[src/rtl/det_seq.sv]
// Sequential signed 2x2/3x3 determinant: one cofactor product per clock into a
// full-width accumulator, then a wrapped or clamped narrow result.
//   state | meaning
//   IDLE  | waiting for start
//   CALC  | accumulating term k each clock
//   DONE  | one-cycle result strobe; start here chains the next operation
module det_seq #(
  parameter int DW  = 8,
  parameter int OW  = 8,
  parameter int SAT = 0
) (
  input  logic              clk,
  input  logic              rst,
  input  logic              start,
  input  logic              size,
  input  logic [9*DW-1:0]   m,
  output logic              busy,
  output logic              done,
  output logic [OW-1:0]     det,
  output logic [3*DW+2:0]   det_full,
  output logic              ovf
);

  localparam int FW = 3*DW+3;
  localparam logic signed [FW-1:0] MAXV = {{(FW-OW+1){1'b0}}, {(OW-1){1'b1}}};
  localparam logic signed [FW-1:0] MINV = {{(FW-OW+1){1'b1}}, {(OW-1){1'b0}}};
  localparam logic signed [FW-1:0] ONE  = {{(FW-1){1'b0}}, 1'b1};

  typedef enum logic [1:0] {IDLE, CALC, DONE} state_t;

  state_t                 state, state_nxt;
  logic [9*DW-1:0]        m_q;
  logic                   size_q;
  logic [2:0]             k;
  logic signed [FW-1:0]   acc;

  logic signed [DW-1:0]   a [9];
  logic [2:0]             t;
  logic [3:0]             i0, i1, i2;
  logic signed [FW-1:0]   fa, fb, fc, prod, term, acc_nxt;
  logic                   last, ovf_nxt;
  logic [OW-1:0]          det_nxt;

  for (genvar i = 0; i < 9; i++) begin : g_elem
    assign a[i] = m_q[(8-i)*DW +: DW];
  end

  // 2x2 reuses the 3x3 k0 and k4 index sets with the third factor forced to +1
  always_comb begin
    t = size_q ? k : ((k == 3'd0) ? 3'd0 : 3'd4);
    i0 = 4'd0; i1 = 4'd4; i2 = 4'd8;
    case (t)
      3'd0: begin i0 = 4'd0; i1 = 4'd4; i2 = 4'd8; end
      3'd1: begin i0 = 4'd1; i1 = 4'd5; i2 = 4'd6; end
      3'd2: begin i0 = 4'd2; i1 = 4'd3; i2 = 4'd7; end
      3'd3: begin i0 = 4'd2; i1 = 4'd4; i2 = 4'd6; end
      3'd4: begin i0 = 4'd1; i1 = 4'd3; i2 = 4'd8; end
      3'd5: begin i0 = 4'd0; i1 = 4'd5; i2 = 4'd7; end
      default: begin i0 = 4'd0; i1 = 4'd4; i2 = 4'd8; end
    endcase
    fa = a[i0];
    fb = a[i1];
    fc = size_q ? FW'(a[i2]) : ONE;
    prod = fa * fb * fc;
    term = (t >= 3'd3) ? -prod : prod;
    acc_nxt = acc + term;
    last = size_q ? (k == 3'd5) : (k == 3'd1);
  end

  always_comb begin
    ovf_nxt = (acc_nxt > MAXV) || (acc_nxt < MINV);
    det_nxt = acc_nxt[OW-1:0];
    if (SAT != 0 && ovf_nxt)
      det_nxt = acc_nxt[FW-1] ? MINV[OW-1:0] : MAXV[OW-1:0];
  end

  always_comb begin
    state_nxt = state;
    case (state)
      IDLE:    if (start) state_nxt = CALC;
      CALC:    if (last) state_nxt = DONE;
      DONE:    state_nxt = start ? CALC : IDLE;
      default: state_nxt = IDLE;
    endcase
  end

  assign busy = (state == CALC);
  assign done = (state == DONE);

  always_ff @(posedge clk or posedge rst) begin
    if (rst) begin
      state    <= IDLE;
      m_q      <= '0;
      size_q   <= 1'b0;
      k        <= '0;
      acc      <= '0;
      det      <= '0;
      det_full <= '0;
      ovf      <= 1'b0;
    end else begin
      state <= state_nxt;
      if ((state == IDLE || state == DONE) && start) begin
        m_q    <= m;
        size_q <= size;
        acc    <= '0;
        k      <= '0;
      end else if (state == CALC) begin
        acc <= acc_nxt;
        k   <= k + 3'd1;
        if (last) begin
          det_full <= acc_nxt;
          det      <= det_nxt;
          ovf      <= ovf_nxt;
        end
      end
    end
  end

endmodule

[config.mk]
export PLATFORM = asap7
export DESIGN_NAME = det_seq
export DESIGN_NICKNAME = d
export VERILOG_FILES = /design/src/rtl/det_seq.sv
export SDC_FILE = /design/constraint.sdc
export NUM_CORES = 1
export LEC_CHECK = 0
export BUFFER_PORTS_ARGS = -buffer_cell BUFx3_ASAP7_75t_R
export CORE_MARGIN = 1
export CORE_UTILIZATION = 50
export CORNER = BC
export CTS_BUF_LIST = BUFx8_ASAP7_75t_R
export DETAILED_ROUTE_END_ITERATION = 10
export PLACE_DENSITY_LB_ADDON = 0.3
export SYNTH_ARGS = -nofsm -noshare
export SYNTH_HDL_FRONTEND = slang
export SYNTH_SLANG_ARGS = --single-unit
[constraint.sdc]
# times in ps, capacitances in fF
create_clock -name clk -period 1260 [get_ports clk]
set_clock_uncertainty 15 [all_clocks]
set_input_delay 189 -clock clk [delete_from_list [all_inputs] [get_ports clk]]
set_output_delay 189 -clock clk [all_outputs]
set_load 2 [all_outputs]
[asap7_excerpts/config.mk]
# Excerpt of asap7/config.mk
# The design's config.mk overrides what is set with ?=.
export DONT_USE_CELLS          = *x1p*_ASAP7* *xp*_ASAP7*
export DONT_USE_CELLS          += SDF* ICG*
export PLACE_DENSITY ?= 0.60
export MIN_ROUTING_LAYER       ?= M2
export MIN_CLK_ROUTING_LAYER   ?= M4
export MAX_ROUTING_LAYER       ?= M7
[asap7_excerpts/tech.lef]
# Excerpt of asap7/lef/asap7_tech_1x_201209.lef
LAYER M1
  TYPE ROUTING ;
  DIRECTION VERTICAL ;
  PITCH 0.036 ;
  WIDTH 0.018 ;
END M1
LAYER M2
  TYPE ROUTING ;
  DIRECTION HORIZONTAL ;
  WIDTH 0.018 ;
  PITCH 0.045 0.036 ;
END M2
LAYER M3
  TYPE ROUTING ;
  DIRECTION VERTICAL ;
  PITCH 0.036 ;
  WIDTH 0.018 ;
END M3
LAYER M4
  TYPE ROUTING ;
  DIRECTION HORIZONTAL ;
  PITCH 0.048 ;
  WIDTH 0.024 ;
END M4
LAYER M5
  TYPE ROUTING ;
  DIRECTION VERTICAL ;
  PITCH 0.048 ;
  WIDTH 0.024 ;
END M5
LAYER M6
  TYPE ROUTING ;
  DIRECTION HORIZONTAL ;
  PITCH 0.064 ;
  WIDTH 0.032 ;
END M6
LAYER M7
  TYPE ROUTING ;
  DIRECTION VERTICAL ;
  PITCH 0.064 ;
  WIDTH 0.032 ;
  TYPE ROUTING ;
  DIRECTION VERTICAL ;
END M7
# Excerpt of asap7/lef/asap7sc7p5t_28_R_1x_220121a.lef
SITE asap7sc7p5t
  CLASS CORE ;
  SIZE 0.054 BY 0.270 ;
END asap7sc7p5t
[asap7_excerpts/setRC.tcl]
# Excerpt of asap7/setRC.tcl
# Resistance in kohm and capacitance in fF, per um of wire. Final timing uses extracted values instead.
set_layer_rc -layer M2 -resistance 4.62311E-02 -capacitance 1.84542E-01
set_layer_rc -layer M3 -resistance 3.63251E-02 -capacitance 1.53955E-01
set_layer_rc -layer M4 -resistance 2.03083E-02 -capacitance 1.89434E-01
set_layer_rc -layer M5 -resistance 1.93005E-02 -capacitance 1.71593E-01
set_layer_rc -layer M6 -resistance 1.18619E-02 -capacitance 1.76146E-01
set_layer_rc -layer M7 -resistance 1.25311E-02 -capacitance 1.47030E-01
set_wire_rc -signal -resistance 3.23151E-02 -capacitance 1.73323E-01
set_wire_rc -clock -resistance 5.13971E-02 -capacitance 1.44549E-01
[asap7_excerpts/cells.lib]
/* Parts of the Liberty data used for synthesis and timing (excerpt, values as in the source).
   Cells: for some kinds of gate, the type with the most total area after synthesis of run 1. It
   also covers part of the worst setup path after synthesis of run 1. Delay tables are given for
   some arcs of that path, cut to the rows and columns near its slews and loads. Of an arc's
   conditions, only those that set its delay on the path are kept. Units and nominal conditions, the
   same in each file, are given once. Other cells, attributes and tables are omitted. */
/* asap7/lib/NLDM/asap7sc7p5t_AO_RVT_FF_nldm_211120.lib.gz */
library (asap7sc7p5t_AO_RVT_FF_nldm_211120) {
  delay_model : table_lookup;
  capacitive_load_unit (1,ff);
  leakage_power_unit : "1pW";
  time_unit : "1ps";
  voltage_unit : "1V";
  nom_temperature : 0;
  nom_voltage : 0.77;
  operating_conditions (PVT_0P77V_0C) {
    process : 1;
    temperature : 0;
    voltage : 0.77;
  }
  lu_table_template (delay_template_7x7_x1) {
    variable_1 : input_net_transition;
    variable_2 : total_output_net_capacitance;
  }
  cell (AO221x2_ASAP7_75t_R) {
    area : 0.16038;
    pin (Y) {
      direction : output;
      function : "(A1 * A2) + (B1 * B2) + (C)";
      timing () {
        related_pin : "A1";
        timing_sense : positive_unate;
        timing_type : combinational;
        when : "(A2 * !B1 * !B2 * !C)";
        cell_rise (delay_template_7x7_x1) {
          index_1 ("20, 40, 80");
          index_2 ("1.44, 2.88, 5.76");
          values ( \
            "28.1234, 31.0422, 35.8173", \
            "33.9242, 36.8171, 41.5875", \
            "42.3624, 45.3555, 50.2613" \
          );
        }
      }
    }
    pin (A1) {
      direction : input;
      capacitance : 0.523944;
    }
    pin (A2) {
      direction : input;
      capacitance : 0.489429;
    }
    pin (B1) {
      direction : input;
      capacitance : 0.570629;
    }
    pin (B2) {
      direction : input;
      capacitance : 0.537131;
    }
    pin (C) {
      direction : input;
      capacitance : 0.533998;
    }
  }
}
/* asap7/lib/NLDM/asap7sc7p5t_INVBUF_RVT_FF_nldm_220122.lib.gz */
library (asap7sc7p5t_INVBUF_RVT_FF_nldm_211120) {
  lu_table_template (delay_template_7x7_x1) {
    variable_1 : input_net_transition;
    variable_2 : total_output_net_capacitance;
  }
  cell (BUFx6f_ASAP7_75t_R) {
    area : 0.1458;
    pin (Y) {
      direction : output;
      function : "A";
      timing () {
        related_pin : "A";
        timing_sense : positive_unate;
        timing_type : combinational;
        cell_fall (delay_template_7x7_x1) {
          index_1 ("10, 20");
          index_2 ("5.76, 11.52, 23.04");
          values ( \
            "14.9841, 17.745, 22.5971", \
            "18.0847, 20.795, 25.6444" \
          );
        }
      }
    }
    pin (A) {
      direction : input;
      capacitance : 1.33316;
    }
  }
}
/* asap7/lib/NLDM/asap7sc7p5t_OA_RVT_FF_nldm_211120.lib.gz */
library (asap7sc7p5t_OA_RVT_FF_nldm_211120) {
  lu_table_template (delay_template_7x7_x1) {
    variable_1 : input_net_transition;
    variable_2 : total_output_net_capacitance;
  }
  cell (OA21x2_ASAP7_75t_R) {
    area : 0.10206;
    pin (Y) {
      direction : output;
      function : "(A1 * B) + (A2 * B)";
      timing () {
        related_pin : "A2";
        timing_sense : positive_unate;
        timing_type : combinational;
        cell_fall (delay_template_7x7_x1) {
          index_1 ("5, 10");
          index_2 ("2.88, 5.76");
          values ( \
            "19.3758, 23.4994", \
            "20.7219, 24.8418" \
          );
        }
      }
    }
    pin (A1) {
      direction : input;
      capacitance : 0.618357;
    }
    pin (A2) {
      direction : input;
      capacitance : 0.64849;
    }
    pin (B) {
      direction : input;
      capacitance : 0.636321;
    }
  }
}
/* asap7/lib/NLDM/asap7sc7p5t_SIMPLE_RVT_FF_nldm_211120.lib.gz */
library (asap7sc7p5t_SIMPLE_RVT_FF_nldm_250407) {
  lu_table_template (delay_template_7x7) {
    variable_1 : input_net_transition;
    variable_2 : total_output_net_capacitance;
  }
  cell (AND2x2_ASAP7_75t_R) {
    area : 0.08748;
    pin (Y) {
      direction : output;
      function : "(A * B)";
      timing () {
        related_pin : "B";
        timing_sense : positive_unate;
        timing_type : combinational;
        cell_fall (delay_template_7x7) {
          index_1 ("5, 10, 20");
          index_2 ("1.44, 2.88");
          values ( \
            "13.9294, 16.1726", \
            "15.5715, 17.8149", \
            "18.7696, 20.9977" \
          );
        }
      }
    }
    pin (A) {
      direction : input;
      capacitance : 0.565527;
    }
    pin (B) {
      direction : input;
      capacitance : 0.577011;
    }
  }
  cell (FAx1_ASAP7_75t_R) {
    area : 0.20412;
    cell_leakage_power : 145.43;
    leakage_power () {
      value : 145.43;
    }
    pin (CON) {
      direction : output;
      function : "(!A * !B) + (!A * !CI) + (!B * !CI)";
    }
    pin (SN) {
      direction : output;
      function : "(A * B * !CI) + (A * !B * CI) + (!A * B * CI) + (!A * !B * !CI)";
    }
    pin (A) {
      direction : input;
      capacitance : 2.04328;
    }
    pin (B) {
      direction : input;
      capacitance : 2.24198;
    }
    pin (CI) {
      direction : input;
      capacitance : 1.65129;
    }
  }
  cell (NAND2x1_ASAP7_75t_R) {
    area : 0.08748;
    pin (Y) {
      direction : output;
      function : "(!A) + (!B)";
      timing () {
        related_pin : "A";
        timing_sense : negative_unate;
        timing_type : combinational;
        cell_fall (delay_template_7x7) {
          index_1 ("10, 20");
          index_2 ("0.72, 1.44, 2.88");
          values ( \
            "6.52672, 8.19198, 11.166", \
            "7.63134, 9.55224, 12.9468" \
          );
        }
      }
    }
    pin (A) {
      direction : input;
      capacitance : 1.07898;
    }
    pin (B) {
      direction : input;
      capacitance : 1.08055;
    }
  }
  cell (OR5x1_ASAP7_75t_R) {
    area : 0.11664;
    pin (Y) {
      direction : output;
      function : "(A) + (B) + (C) + (D) + (E)";
      timing () {
        related_pin : "C";
        timing_sense : positive_unate;
        timing_type : combinational;
        cell_fall (delay_template_7x7) {
          index_1 ("10, 20, 40");
          index_2 ("0.72, 1.44");
          values ( \
            "30.6795, 33.8577", \
            "32.4741, 35.6496", \
            "35.7405, 38.9704" \
          );
        }
      }
    }
    pin (A) {
      direction : input;
      capacitance : 0.56734;
    }
    pin (B) {
      direction : input;
      capacitance : 0.522478;
    }
    pin (C) {
      direction : input;
      capacitance : 0.520474;
    }
    pin (D) {
      direction : input;
      capacitance : 0.52088;
    }
    pin (E) {
      direction : input;
      capacitance : 0.561649;
    }
  }
  cell (XNOR2x2_ASAP7_75t_R) {
    area : 0.16038;
    cell_leakage_power : 154.365;
    leakage_power () {
      value : 154.365;
    }
    pin (Y) {
      direction : output;
      function : "(A * B) + (!A * !B)";
    }
    pin (A) {
      direction : input;
      capacitance : 1.08224;
    }
    pin (B) {
      direction : input;
      capacitance : 1.01434;
    }
  }
}
/* asap7/lib/NLDM/asap7sc7p5t_SEQ_RVT_FF_nldm_220123.lib */
library (asap7sc7p5t_SEQ_RVT_FF_nldm_220123) {
  lu_table_template (delay_template_7x7) {
    variable_1 : input_net_transition;
    variable_2 : total_output_net_capacitance;
  }
  cell (DFFASRHQNx1_ASAP7_75t_R) {
    area : 0.37908;
    leakage_power () {
      value : 190.671;
    }
    pin (QN) {
      direction : output;
      function : "IQN";
      timing () {
        related_pin : "CLK";
        timing_sense : non_unate;
        timing_type : rising_edge;
        cell_fall (delay_template_7x7) {
          index_1 ("5, 10");
          index_2 ("0.72, 1.44");
          values ( \
            "36.5224, 40.4407", \
            "38.0546, 41.9779" \
          );
        }
      }
    }
    pin (CLK) {
      direction : input;
      capacitance : 0.503152;
    }
    pin (D) {
      direction : input;
      capacitance : 0.623429;
    }
    pin (RESETN) {
      direction : input;
      capacitance : 0.802909;
    }
    pin (SETN) {
      direction : input;
      capacitance : 1.16446;
    }
    ff (IQN,IQNN) {
      clear : "!SETN";
      clocked_on : "CLK";
      next_state : "!D";
      preset : "!RESETN";
    }
  }
}
### The excerpt's cells in the synthesized netlist of run 1

Cells by type:

| cell type | number | area (µm²) |
|---|---|---|
| DFFASRHQNx1 | 133 | 50.418 |
| FAx1 | 171 | 34.905 |
| XNOR2x2 | 154 | 24.699 |
| OA21x2 | 145 | 14.799 |
| NAND2x1 | 153 | 13.384 |
| AND2x2 | 141 | 12.335 |
| OR5x1 | 9 | 1.050 |
| BUFx6f | 6 | 0.875 |
| AO221x2 | 1 | 0.160 |
| other types (42) | 1312 | 124.557 |
| all cells | 2225 | 277.180 |

### Worst setup path after synthesis of run 1, arc by arc

OpenSTA, ideal clock, no wires.

| start of the path | value |
|---|---|
| path kind | reg2reg |
| clock arrival at the launching flip-flop | 0.0 ps |

Arc by arc:

| cell type | arc | edge in and out | slew at the input (ps) | load capacitance (fF) | arc delay (ps) |
|---|---|---|---|---|---|
| DFFASRHQNx1 | CLK to QN | rise to fall | 0.0 | 1.33 | 38.3 |
| BUFx6f | A to Y | fall to fall | 18.3 | 7.86 | 18.6 |
| BUFx2 | A to Y | fall to fall | 10.3 | 6.33 | 21.8 |
| BUFx2 | A to Y | fall to fall | 18.7 | 6.46 | 24.6 |
| BUFx2 | A to Y | fall to fall | 19.1 | 7.50 | 26.0 |
| BUFx2 | A to Y | fall to fall | 21.6 | 7.13 | 26.2 |
| OA21x2 | A1 to Y | fall to fall | 20.8 | 2.31 | 21.9 |
| AND2x2 | B to Y | fall to fall | 10.4 | 0.63 | 14.4 |
| AO21x1 | B to Y | fall to fall | 5.6 | 0.58 | 14.7 |
| AND2x2 | B to Y | fall to fall | 7.0 | 1.87 | 15.3 |
| AOI21x1 | B to Y | fall to rise | 8.5 | 6.67 | 23.9 |
| AND2x2 | B to Y | rise to rise | 44.3 | 1.01 | 21.9 |
| [28 not listed] | n/a | n/a | n/a | n/a | n/a |
| OA211x2 | C to Y | fall to fall | 8.5 | 2.24 | 29.8 |
| AO221x1 | B1 to Y | fall to fall | 13.3 | 0.51 | 20.3 |
| AND5x1 | D to Y | fall to fall | 7.9 | 2.16 | 20.8 |
| MAJx2 | C to Y | fall to fall | 13.8 | 0.65 | 20.4 |
| OA21x2 | A2 to Y | fall to fall | 7.1 | 3.85 | 21.3 |
| AOI211x1 | A1 to Y | fall to rise | 14.0 | 2.38 | 17.7 |
| AO221x2 | A1 to Y | rise to rise | 28.4 | 3.05 | 33.7 |
| AO211x2 | A1 to Y | rise to rise | 15.9 | 0.61 | 22.2 |
| AND4x1 | C to Y | rise to rise | 7.2 | 2.26 | 27.2 |
| NAND2x1 | A to Y | rise to fall | 19.4 | 1.85 | 10.4 |
| OR5x1 | C to Y | fall to fall | 12.7 | 1.15 | 33.1 |
| AO31x2 | A3 to Y | fall to fall | 13.7 | 0.62 | 15.7 |

| end of the path | value |
|---|---|
| arrival time | 1389.0 ps |
| data required time | 1240.1 ps |
| setup slack | -149.0 ps |

==> results by stage, run 1 <==
Run status:
- The flow ran to the end, but the final reports show violations.
- The checks that failed: slew limit, setup timing.

CTS:
- The count of hold buffers inserted by post-cts repair is 0.
- TritonCTS created 17 clock buffers.
- The clock sink count is roughly 130.
- The insertion delay of the later-clocked pin in the worst-skew pair is 54 ps.
- The CTS tree is built.
- The clock tree synthesis step divided the H-tree into 4 levels.
- The maximum number of buffers from clock root to sink is 2.
- Clock-pin slew was measured on the worst setup and hold paths at approximately 13 ps.
- The buffer cell driving the clock tree root is BUFx8.

Global routing:
- The total global routing track utilization is 0.110.
- The M4 track demand over resource is 0.0185.
- The first global-routing pass estimated about 9500 microns of wire.
- The layer with the highest usage after global routing is M3.
- Entering global routing, the biggest net connects 123 pins.
- The via count of the first global-routing pass was about 20000.
- For this run, global-route usage on M2 was measured as 0.236.
- The final global-route overflow total is 0.
- The M3 usage is 0.249.

Layout:
- The area added between synthesis and finish is 13.2%.
- The number of antenna diodes in the final layout is 0.
- The final instance count without filler cells is between 2000 and 3000.
- The filler cells instantiated in the layout total 2838.
- The proportion of layout cells with a drive suffix above 1 is 0.414.
- The net total in the final layout is between 2000 and 3000.

Timing:
- The maximum achievable frequency is 0.785 GHz.
- At the pin with the least slew margin, the transition time is ~360 ps.
- The total setup violations reported at the end of the flow is 2.
- Setup repair after global routing could not meet its margin everywhere.
- The minimum setup slack in the final design is -13.7 ps.
- The count of final hold-check violations came to 0.
- The max-slew headroom at the worst pin is -0.117.
- After layout, the minimum clock period comes to between 1000 and 1500 ps.
- In the finished design, the share of the clock period the worst path needs comes to 1.01.
- The number of max-slew violations in the final report is 49.

Synthesis:
- After synthesis, the cell types taking the most area are DFFASRHQNx1 (18%), FAx1 (13%), XNOR2x2 (8.9%), OA21x2 (5.3%), INVx1 (5.0%).
- The unique cell type count in the Yosys netlist is 51.
- In the synthesized netlist, the cells that appear most often are INVx1 (316), FAx1 (171), XNOR2x2 (154), NAND2x1 (153), OA21x2 (145).
- Of the synthesized area, sequential elements account for 0.182.
- The async set-reset flop share out of synthesis is 1.00.
- Of the post-synthesis cell area, the dominant cell type holds 0.182.
- In this run the mean area of a mapped cell was approximately 0.12 sq um.
- The main flop type after synthesis is DFFASRHQNx1.
- The post-synthesis instance total is between 2000 and 2500.
- The most used standard cell by instance count after synthesis is INVx1.
- Summing every instance area after synthesis gives 277 sq um.
- The synthesized design spends more area on one cell type than any other, namely DFFASRHQNx1.
- For this run, the number of Yosys warnings is 1.
- The synthesized design contains 133 register bits.

Die:
- The floorplan step defined a die boundary enclosing approximately 650 sq um.
- The area of the core is between 500 and 600 sq um.
- The effective utilization at floorplan is 0.508.
- In this run the core area contains 86 standard-cell rows.
- The top-level port count is between 100 and 150.
- The die is roughly 26 microns wide.
- The height of the chip is around 26 microns.

Critical path:
- The critical path ends at ovf.
- The delay of the slowest cell on the worst path is 55 ps.
- Of all nets on the critical path, the largest fanout is 5.
- By instance count, the cell type seen most on the critical path is FAx1.
- In this run the critical register-to-register path is launched from k[2].
- The buffers plus inverters on the worst setup path is 11.
- Tracing the worst setup path back leads to its startpoint at k[2].
- The count of cell instances traversed by the critical path is 51.
- At the worst endpoint, the required time is around 1300 ps.
- The worst register-to-register path has a depth of 51.
- Broken down by cell family, the worst path's largest delay share belongs to adder cells.
- The register-to-register setup slack is -14 ps.
- The critical path capture point type is a flip-flop.
- The critical path launch point type is a flip-flop.
- The arrival time reported for the critical path endpoint is about 1300 ps.
- The highest-delay cell along the critical path is FAx1.
- The startpoint-to-endpoint class of the critical path is flip-flop to flip-flop.
- In this run the critical register-to-register path is captured at ovf.

Placed design:
- Buffers placed on the I/O ports in this run total approximately 110.
- The placed wire-length estimate after detailed placement is a little under 5000 microns.
- The count of placed standard cells including taps is 2692.
- At the end of routability-driven placement, the weighted congestion stood at between 0.6 and 0.7.

Drt:
- In the routed design, unresolved DRC markers number 0.
- The via count is 20600.
- In this run, the number of DRC markers left after iteration 0 of detailed routing was about 530.
- The detailed-route wire length per cell is 2.11 microns.
- The wire length after detailed routing is between 5000 and 6000 microns.
- In the routed layout, each cell is associated on average with a via count of about 7.5.
- The pre-antenna-repair detailed-routing pass consisted of 5 iterations.
- The detail route stage leaves a number of antenna-violating nets equal to 0.

Run:
- The number of max-cap violations is 0.

Min path:
- The min-delay analysis places its worst path in the category flip-flop to flip-flop.
[timing repair]
item | CTS | global route
resized for setup | 10 | 4
setup buffers | 26 | 9
setup endpoints to repair | 13 | 13
pin swaps | 46 | 16
cloned | 0 | 0
[area by class of cell]
type                       instances  area [sq um]  area share
clock buffer                      18          3.15      0.0100
clock inverter                    14          2.45     0.00780
inverter                         320          14.1      0.0450
multi-input combinational       1657           205       0.652
sequential                       133          50.4       0.161
tap                              172          5.02      0.0160
tie                              133          5.82      0.0185
timing repair buffer             312          28.3      0.0903
[worst reg2reg max path, delay by kind of cell, from the launching register on]
| family | cells | stage delay (ps) |
|---|---|---|
| AND/OR/NAND/NOR | 11 | 195 |
| AO/OA/AOI/OAI | 9 | 178 |
| adder cells (fa/ha/maj) | 17 | 549 |
| buffers and inverters | 11 | 188 |
| XOR/XNOR | 3 | 90 |
| flip-flops | 1 | 54 |
[kinds of logic (layout without fill, tap and decap cells)]
| group | Yosys count | after routing | share of synthesized area |
|---|---|---|---|
| compound gates | 523 | 523 | 0.235 |
| xor+xnor | 204 | 204 | 0.118 |
| fa+ha+maj | 225 | 225 | 0.151 |
| buf+inv | 434 | 664 | 0.0832 |
| flops | 133 | 133 | 0.182 |
| other cells | 1 | 133 | 0.000158 |
| simple gates | 705 | 705 | 0.230 |
[sequential cells by signal (all words and copies together), names as in the netlist]
| name | cells |
|---|---|
| ovf | 1 |
| size_q | 1 |
| det_full | 20 |
| det | 7 |
| a | 72 |
| state | 2 |
| k | 3 |
| acc | 27 |
[routing by layer]
layer / share of wire / wire (microns)
M2: 0.34 / 1970
M4: 0.077 / 449
M7: 0 / 0
M3: 0.55 / 3220
M5: 0.028 / 161
M6: 0 / 0
[through the flow]
stage,setup TNS [ps],setup slack (ps),hold slack (ps),area [sq um],util
global route,-379,-62.2,31.1,314,0.575
finish,-13.8,-13.7,29.8,314,0.575
floorplan,-802,-99.5,23.7,284,-
detailed placement,-391,-62.6,29.3,304,0.558
global placement,-264,-51.4,29.8,304,0.558
CTS,-15.0,-15.0,30.0,313,0.574
[layout by cell type (no fill, tap or decap), drive strengths merged, types with 4 or more instances in the layout]
cell type	netlist	final
CKINVDC	0	5
OA31	17	17
DFFASRHQN	133	133
AO32	40	40
MAJ	54	54
AO221	18	18
AOI211	9	9
NOR3	7	7
XNOR2	156	156
TIEHI	1	133
OR2	53	53
NAND3	4	4
AOI22	8	8
AO21	120	120
AND5	6	6
OAI22	6	6
OR3	87	87
OR4	29	29
AOI221	7	7
AND4	26	26
OA211	37	37
AO211	24	24
OA22	5	5
XOR2	48	48
AND3	74	74
OAI21	26	26
FA	171	171
BUF	114	330
NOR2	116	116
OR5	9	9
AO22	10	10
AO31	21	21
INV	320	329
OA21	145	145
AOI21	24	24
NAND2	153	153
AND2	141	141
[worst min path at each step]
| stage | start | end | slack (ps) | cells past startpoint |
|---|---|---|---|---|
| after floorplan | acc[26] | acc[26] | 24 | 1 |
| after global placement | acc[26] | acc[26] | 30 | 1 |
| after detailed placement | acc[26] | acc[26] | 29 | 1 |
| after CTS | acc[26] | acc[26] | 30 | 1 |
| after global routing | acc[26] | acc[26] | 31 | 1 |
| final | acc[26] | acc[26] | 30 | 1 |
Power of run 1 is left out: the tool's default activity adds up to more than one toggle a clock period on the data nets, which glitch-free logic cannot reach.
==> inputs of run 2 (changes only) <==
--- a/config.mk
+++ b/config.mk
@@ -8,9 +8,10 @@
 export BUFFER_PORTS_ARGS = -buffer_cell BUFx3_ASAP7_75t_R
 export CORE_MARGIN = 1
-export CORE_UTILIZATION = 50
+export CORE_UTILIZATION = 31
 export CORNER = BC
 export CTS_BUF_LIST = BUFx8_ASAP7_75t_R
 export DETAILED_ROUTE_END_ITERATION = 10
 export PLACE_DENSITY_LB_ADDON = 0.3
+export SKIP_CTS_REPAIR_TIMING = 1
 export SYNTH_ARGS = -nofsm -noshare
 export SYNTH_HDL_FRONTEND = slang
==> constraint.sdc (replaced) <==
# times in ps, capacitances in fF
create_clock -name clk -period 1260 [get_ports clk]
set_clock_uncertainty 15 [all_clocks]
set_input_delay 63 -clock clk [delete_from_list [all_inputs] [get_ports clk]]
set_output_delay 63 -clock clk [all_outputs]
set_load 2 [all_outputs]
==> run 2 against run 1 <==
  * Worst hold slack worse by 24 ps
  * Highest routed layer unchanged
  * Critical endpoint unchanged
  * Maximum frequency is 0.30% lower
  * The flow finishes with violations (setup timing)
  * Sequential share of layout area down 0.36 points
  * Count of clock-buffer cells in the layout shrank 1
  * Register-to-register slack lost 4 ps
  * Critical path depth is 4 higher
  * Die area rose by 56%
==> results by stage, run 2 (synthesized netlist as in run 1, its figures left out) <==
CTS:
- The insertion delay of the later-clocked pin in the worst-skew pair is 58 ps (+4 ps).
- The number of H-tree levels came to 4 (unchanged).
- The CTS tree is built.
- The number of buffers created by CTS is 17 (unchanged).
- The clock sink count came to 133 (unchanged).
- The clock-pin slew on the worst setup and hold paths came to 13 ps (about the same).
- The maximum number of buffers from clock root to sink is 2 (unchanged).
- The tree is rooted in a BUFx8.

Min path:
- The number of instances on the worst hold path is 2 (+1).
- The worst hold path terminates at a[33].
- The hold path startpoint is m[33].
- The type of the worst min-delay path is primary input to flip-flop.

Drt:
- The via count is 20700 (+0.37%).
- The first-pass iteration count of the detailed router is 4 (-1).
- The detailed-route wire length per cell was 2.17 microns (+3.0%).
- The detailed-route DRC error count was 0 (unchanged).
- The detailed-route vias per instance was 7.07 (-5.3%).
- The wire length after detailed routing is 6340 microns (+9.2%).
- The violation count after the first detailed-route iteration was 460 (-14%).
- The number of nets with antenna violations after routing is 0 (unchanged).

Layout:
- The net total in the final layout is 2884 (+2.2%).
- The antenna diode instance count is 0 (unchanged).
- The utilization of the core after routing came to 0.362 (-0.213).
- The sequential cell area in the final layout is 50.4 sq um (unchanged).
- Leaving out fill and tap cells, the most frequent cell in the layout is INVx1.
- The proportion of layout cells with a drive suffix above 1 was 0.428 (+0.0145).
- The library cells used most frequently in the layout, excluding fill and tap cells, are INVx1 (315), BUFx3 (308), FAx1 (171).
- The area of combinational cells with multiple inputs was 205 sq um (+0.17%).
- The area added between synthesis and finish is 15.8%.
- The final-layout fill cell count came to 4213 (+48%).
- The flip-flop count of the largest register, all copies and words added is 72 (unchanged).

Critical path:
- The delay of the slowest cell on the worst path was 49 ps (-6 ps).
- The critical path data required time is 1295 ps (+2 ps).
- STA classifies the critical path endpoint as a flip-flop.
- The startpoint-to-endpoint class of the critical path is flip-flop to flip-flop.
- The end of the worst register-to-register path is ovf.
- The register-to-register setup slack came to -18 ps (-4 ps).
- Counting stages on the worst path, the most repeated cell is FAx1.
- The maximum net fanout on the critical path is 6 (+1).
- The worst setup path is launched from a flip-flop.
- The arrival time reported for the critical path endpoint is 1312 ps (+6 ps).
- The number of cells on the worst reg-to-reg path is 55 (+7.8%).
- The most critical setup path has its startpoint at k[0].
- The slowest stage of the critical path belongs to the cell FAx1.
- The reg-to-reg startpoint is k[0].

Run status:
- The run finished, with violations left.
- The final reports fail on setup timing.

Timing:
- The portion of the clock cycle consumed by the worst path in the final layout came to 1.01 (+0.00308).
- The count of final hold-check violations is 0 (unchanged).
- The max-slew headroom at the worst pin is 0.112 (+0.229).
- The transition time at the pin with the least slew margin is 284 ps (-73.3 ps).
- The number of max-slew violations in the final report is 0 (-100%).
- The shortest period the worst path allows is 1278 ps (+3.88 ps).
- The total setup violations reported at the end of the flow is 6 (+4).
- Setup repair after global routing could not meet its margin everywhere.
- The minimum setup slack in the final design was -17.6 ps (-3.88 ps).
- The maximum achievable frequency came to 0.783 GHz (-0.30%).

Die:
- The area of the die is 1020 sq um (+56%).
- The top-level port count is 114 (unchanged).
- The die extent in x is 31.9 microns (+25%).
- The effective utilization at floorplan came to 0.313 (-0.196).
- The number of standard-cell rows in the floorplan is 110 (+28%).
- The area of the core came to 887 sq um (+63%).
- The height of the chip came to 31.9 microns (+25%).

Global routing:
- The via count of the first global-routing pass is 19300 (-1.7%).
- The pin count of the biggest net entering global routing was 101 (-18%).
- The total global routing track utilization is 0.0760 (-0.0337).
- The final global-route overflow total is 0 (unchanged).
- The first-pass GRT wire length is 10000 microns (+5.8%).

Placed design:
- The last weighted congestion value of the routability-driven placer is 0.575 (-9.2%).
- The number of port buffers came to 113 (unchanged).
- The placed wire-length estimate after detailed placement was 5270 microns (+8.3%).

Run:
- The number of max-cap violations was 0 (unchanged).
==> run 2: how the worst max path moves through the flow <==
| stage | to | slack (ps) | depth (start not counted) |
|---|---|---|---|
| after floorplan | ovf | -99 | 51 |
| after global placement | ovf | -40 | 52 |
| after detailed placement | ovf | -46 | 54 |
| after CTS | ovf | -57 | 52 |
| after global routing | ovf | -59 | 56 |
| final | ovf | -18 | 55 |
==> run 2: worst max-delay path, delay by kind of cell, from the launching register on <==
kind,cells,cell delay (ps)
AOI/OAI and AO/OA,11,225
xor gates and xnor gates,4,103
adders and majority gates,18,496
buffers and inverters,10,164
DFF,1,47
and+or+nand+nor,12,212
==> run 2: layout make-up <==
type | count | share of cell area
clock buffer | 17 | 0.00927
clock inverter | 14 | 0.00459
inverter | 320 | 0.0440
timing repair buffer | 375 | 0.104
multi-input combinational | 1657 | 0.638
sequential | 133 | 0.157
tie | 133 | 0.0181
tap | 276 | 0.0251
==> run 2: routing by layer <==
metal	vias up	track usage	wire, microns
M2	12000	0.173	2440
M4	86	0.0154	389
M5	0	0.0111	86
M1	7789	-	-
M6	0	0	0
M7	-	0	0
M3	842	0.167	3420
==> run 2: per-stage QoR <==
| stage | hold WS (ps) | instances | setup TNS (ps) | area, sq um | setup slack (ps) |
|---|---|---|---|---|---|
| after global placement | 26.4 | 2824 | -202 | 310 | -39.9 |
| final | 5.46 | 2925 | -45.3 | 321 | -17.6 |
| after floorplan | 23.7 | 2357 | -802 | 284 | -99.5 |
| after CTS | -4.17 | 2855 | -354 | 315 | -56.5 |
| after global routing | 0.0170 | 2925 | -446 | 321 | -59.5 |
| after detailed placement | 26.6 | 2824 | -265 | 310 | -45.6 |
Power of run 2 is left out for the same reason.
==> inputs of run 3 (changes only) <==
CTS_CLUSTER_DIAMETER = 30   (was unset)
PLACE_DENSITY_LB_ADDON = 0.25   (was 0.3)
clock period = 1500 ps   (was 1260 ps; I/O delays follow)
==> run 3 against run 2 <==
  * The flow now finishes without violations
  * Register-to-register slack improved by 76 ps
  * Wire length decreased by 2.9%
  * Maximum frequency decreased by 11%
  * Cell count decreased by 8.1%
  * Count of clock-buffer cells in the layout unchanged
  * Global-route usage decreased by 0.18 points
  * Flip-flop and latch count unchanged
  * Non-clock buffer count decreased by 238
  * Critical path depth decreased by 5
  * First-iteration DRC count increased by 15%
==> results by stage, run 3 (synthesized netlist as in run 1, its figures left out) <==
Placed design:
- The number of port buffers was 113 (unchanged).
- The placed wire-length estimate after detailed placement was 5080 microns (-3.7%).
- The last weighted congestion value of the routability-driven placer was 0.570 (-0.84%).
- The count of placed standard cells including taps is 2650 (-6.2%).

Die:
- The height of the chip came to 31.9 microns (unchanged).
- The top-level port count is 114 (unchanged).
- The effective utilization at floorplan came to 0.313 (unchanged).
- The die extent in x is 31.9 microns (unchanged).
- The number of standard-cell rows in the floorplan came to 110 (unchanged).
- The area of the die is 1020 sq um (unchanged).
- The area of the core was 887 sq um (unchanged).

Layout:
- The antenna diode instance count is 0 (unchanged).
- In the layout the commonest cells are INVx1 (315), FAx1 (171), XNOR2x2 (154).
- The library cell used most frequently in the layout, excluding fill and tap cells, is INVx1.
- The flip-flop count of the largest register, all copies and words added was 72 (unchanged).
- The final instance count without filler cells is 2687 (-8.1%).
- The final-layout fill cell count is 4257 (+1.0%).
- The net total in the final layout is 2646 (-8.3%).
- The area added between synthesis and finish is 7.85%.
- The proportion of layout cells with a drive suffix above 1 is 0.367 (-0.0610).

Drt:
- The routed wire length on M4 is 372 microns (-4.4%).
- The highest layer touched by signal routing is M5.
- The detailed-route DRC error count is 0 (unchanged).
- The wire length after detailed routing is 6160 microns (-2.9%).
- The M3 wire length is 3240 microns (-5.4%).
- The detailed-route vias per instance is 7.32 (+3.5%).
- The via count is 19700 (-4.9%).
- The first-pass iteration count of the detailed router is 4 (unchanged).
- The violation count after the first detailed-route iteration came to 529 (+15%).
- The number of nets with antenna violations after routing came to 0 (unchanged).
- The post-route M2 wirelength is 2430 microns (-0.65%).
- The detailed-route wire length per cell is 2.29 microns (+5.7%).

Critical path:
- The delay of the slowest cell on the worst path is 85 ps (+36 ps).
- The category of cells accounting for the largest share of critical-path delay is adder cells.
- The critical path launch point type is a flip-flop.
- The buffers plus inverters on the worst setup path was 7 (-3).
- The critical path's most frequent cell is FAx1.
- The startpoint-to-endpoint class of the critical path is flip-flop to flip-flop.
- The maximum net fanout on the critical path is 18 (+12).
- The arrival time reported for the critical path endpoint is 1477 ps (+165 ps).
- The critical path data required time is 1536 ps (+241 ps).
- The worst setup path is captured at a flip-flop.
- The slowest stage of the critical path belongs to the cell FAx1.

CTS:
- The maximum number of buffers from clock root to sink is 2 (unchanged).
- The number of buffers created by CTS is 17 (unchanged).
- TritonCTS built the clock tree.
- The clock-pin slew on the worst setup and hold paths is 14 ps (about the same).
- The tree is rooted in a BUFx8.
- The clock sink count came to 133 (unchanged).
- The number of H-tree levels is 4 (unchanged).
- The insertion delay of the later-clocked pin in the worst-skew pair came to 57 ps (about the same).

Timing:
- The total setup violations reported at the end of the flow is 0 (-6).
- The max-slew headroom at the worst pin is 0.0896 (-0.0222).
- The maximum achievable frequency is 0.694 GHz (-11%).
- The count of final hold-check violations was 0 (unchanged).
- The transition time at the pin with the least slew margin came to 291 ps (+7.11 ps).
- The number of max-slew violations in the final report is 0 (unchanged).
- The shortest period the worst path allows came to 1441 ps (+164 ps).
- The portion of the clock cycle consumed by the worst path in the final layout is 0.961 (-0.0532).
- Setup repair after global routing left no endpoint under its margin.

Global routing:
- The total global routing track utilization came to 0.0742 (-0.00180).
- The via count of the first global-routing pass was 18300 (-4.8%).
- The first-pass GRT wire length is 9740 microns (-2.9%).
- The final global-route overflow total is 0 (unchanged).
- The pin count of the biggest net entering global routing is 107 (+5.9%).

Run:
- The number of max-cap violations was 0 (unchanged).

Run status:
- The run finished with clean final reports.

Min path:
- The type of the worst min-delay path is primary input to asynchronous set/reset pin.
[run 3: through the flow]
step	hold slack (ps)	instance area [sq um]	util	setup WS [ps]	TNS, ps
floorplan	23.7	283	-	91.0	0
global placement	26.4	294	0.331	23.8	0
detailed placement	26.1	294	0.331	5.87	0
CTS	6.42	298	0.336	-1.11	-1.11
global route	11.1	299	0.337	4.38	0
finish	9.37	299	0.337	58.8	0
[run 3: routing by layer]
metal | up-vias | global-route usage
M4 | 112 | 0.0140
M1 | 7314 | -
M6 | 0 | 0
M2 | 11400 | 0.173
M3 | 832 | 0.159
M7 | - | 0
M5 | 0 | 0.0132
[run 3: area by class of cell]
cell class                 instances  area, sq um  area share
sequential                       133         50.4       0.169
timing repair buffer             137         12.2      0.0409
tie                              133         5.82      0.0195
clock buffer                      17         2.97     0.00995
clock inverter                    14         1.65     0.00551
inverter                         320         14.1      0.0472
tap                              276         8.05      0.0269
multi-input combinational       1657          204       0.681
[run 3: path summary, 6_finish.rpt]
path,startpoint,cells after the start,to,slack (ps)
worst max-delay path,k[2],50,ovf,59
worst min-delay path,rst,2,det[0],9
worst max register to register,k[2],50,ovf,59
worst min register to register,acc[26],1,acc[26],26
max in group asynchronous,rst,3,a[69],1335
min in group clk,m[51],2,a[51],16
Power of run 3 is left out for the same reason.
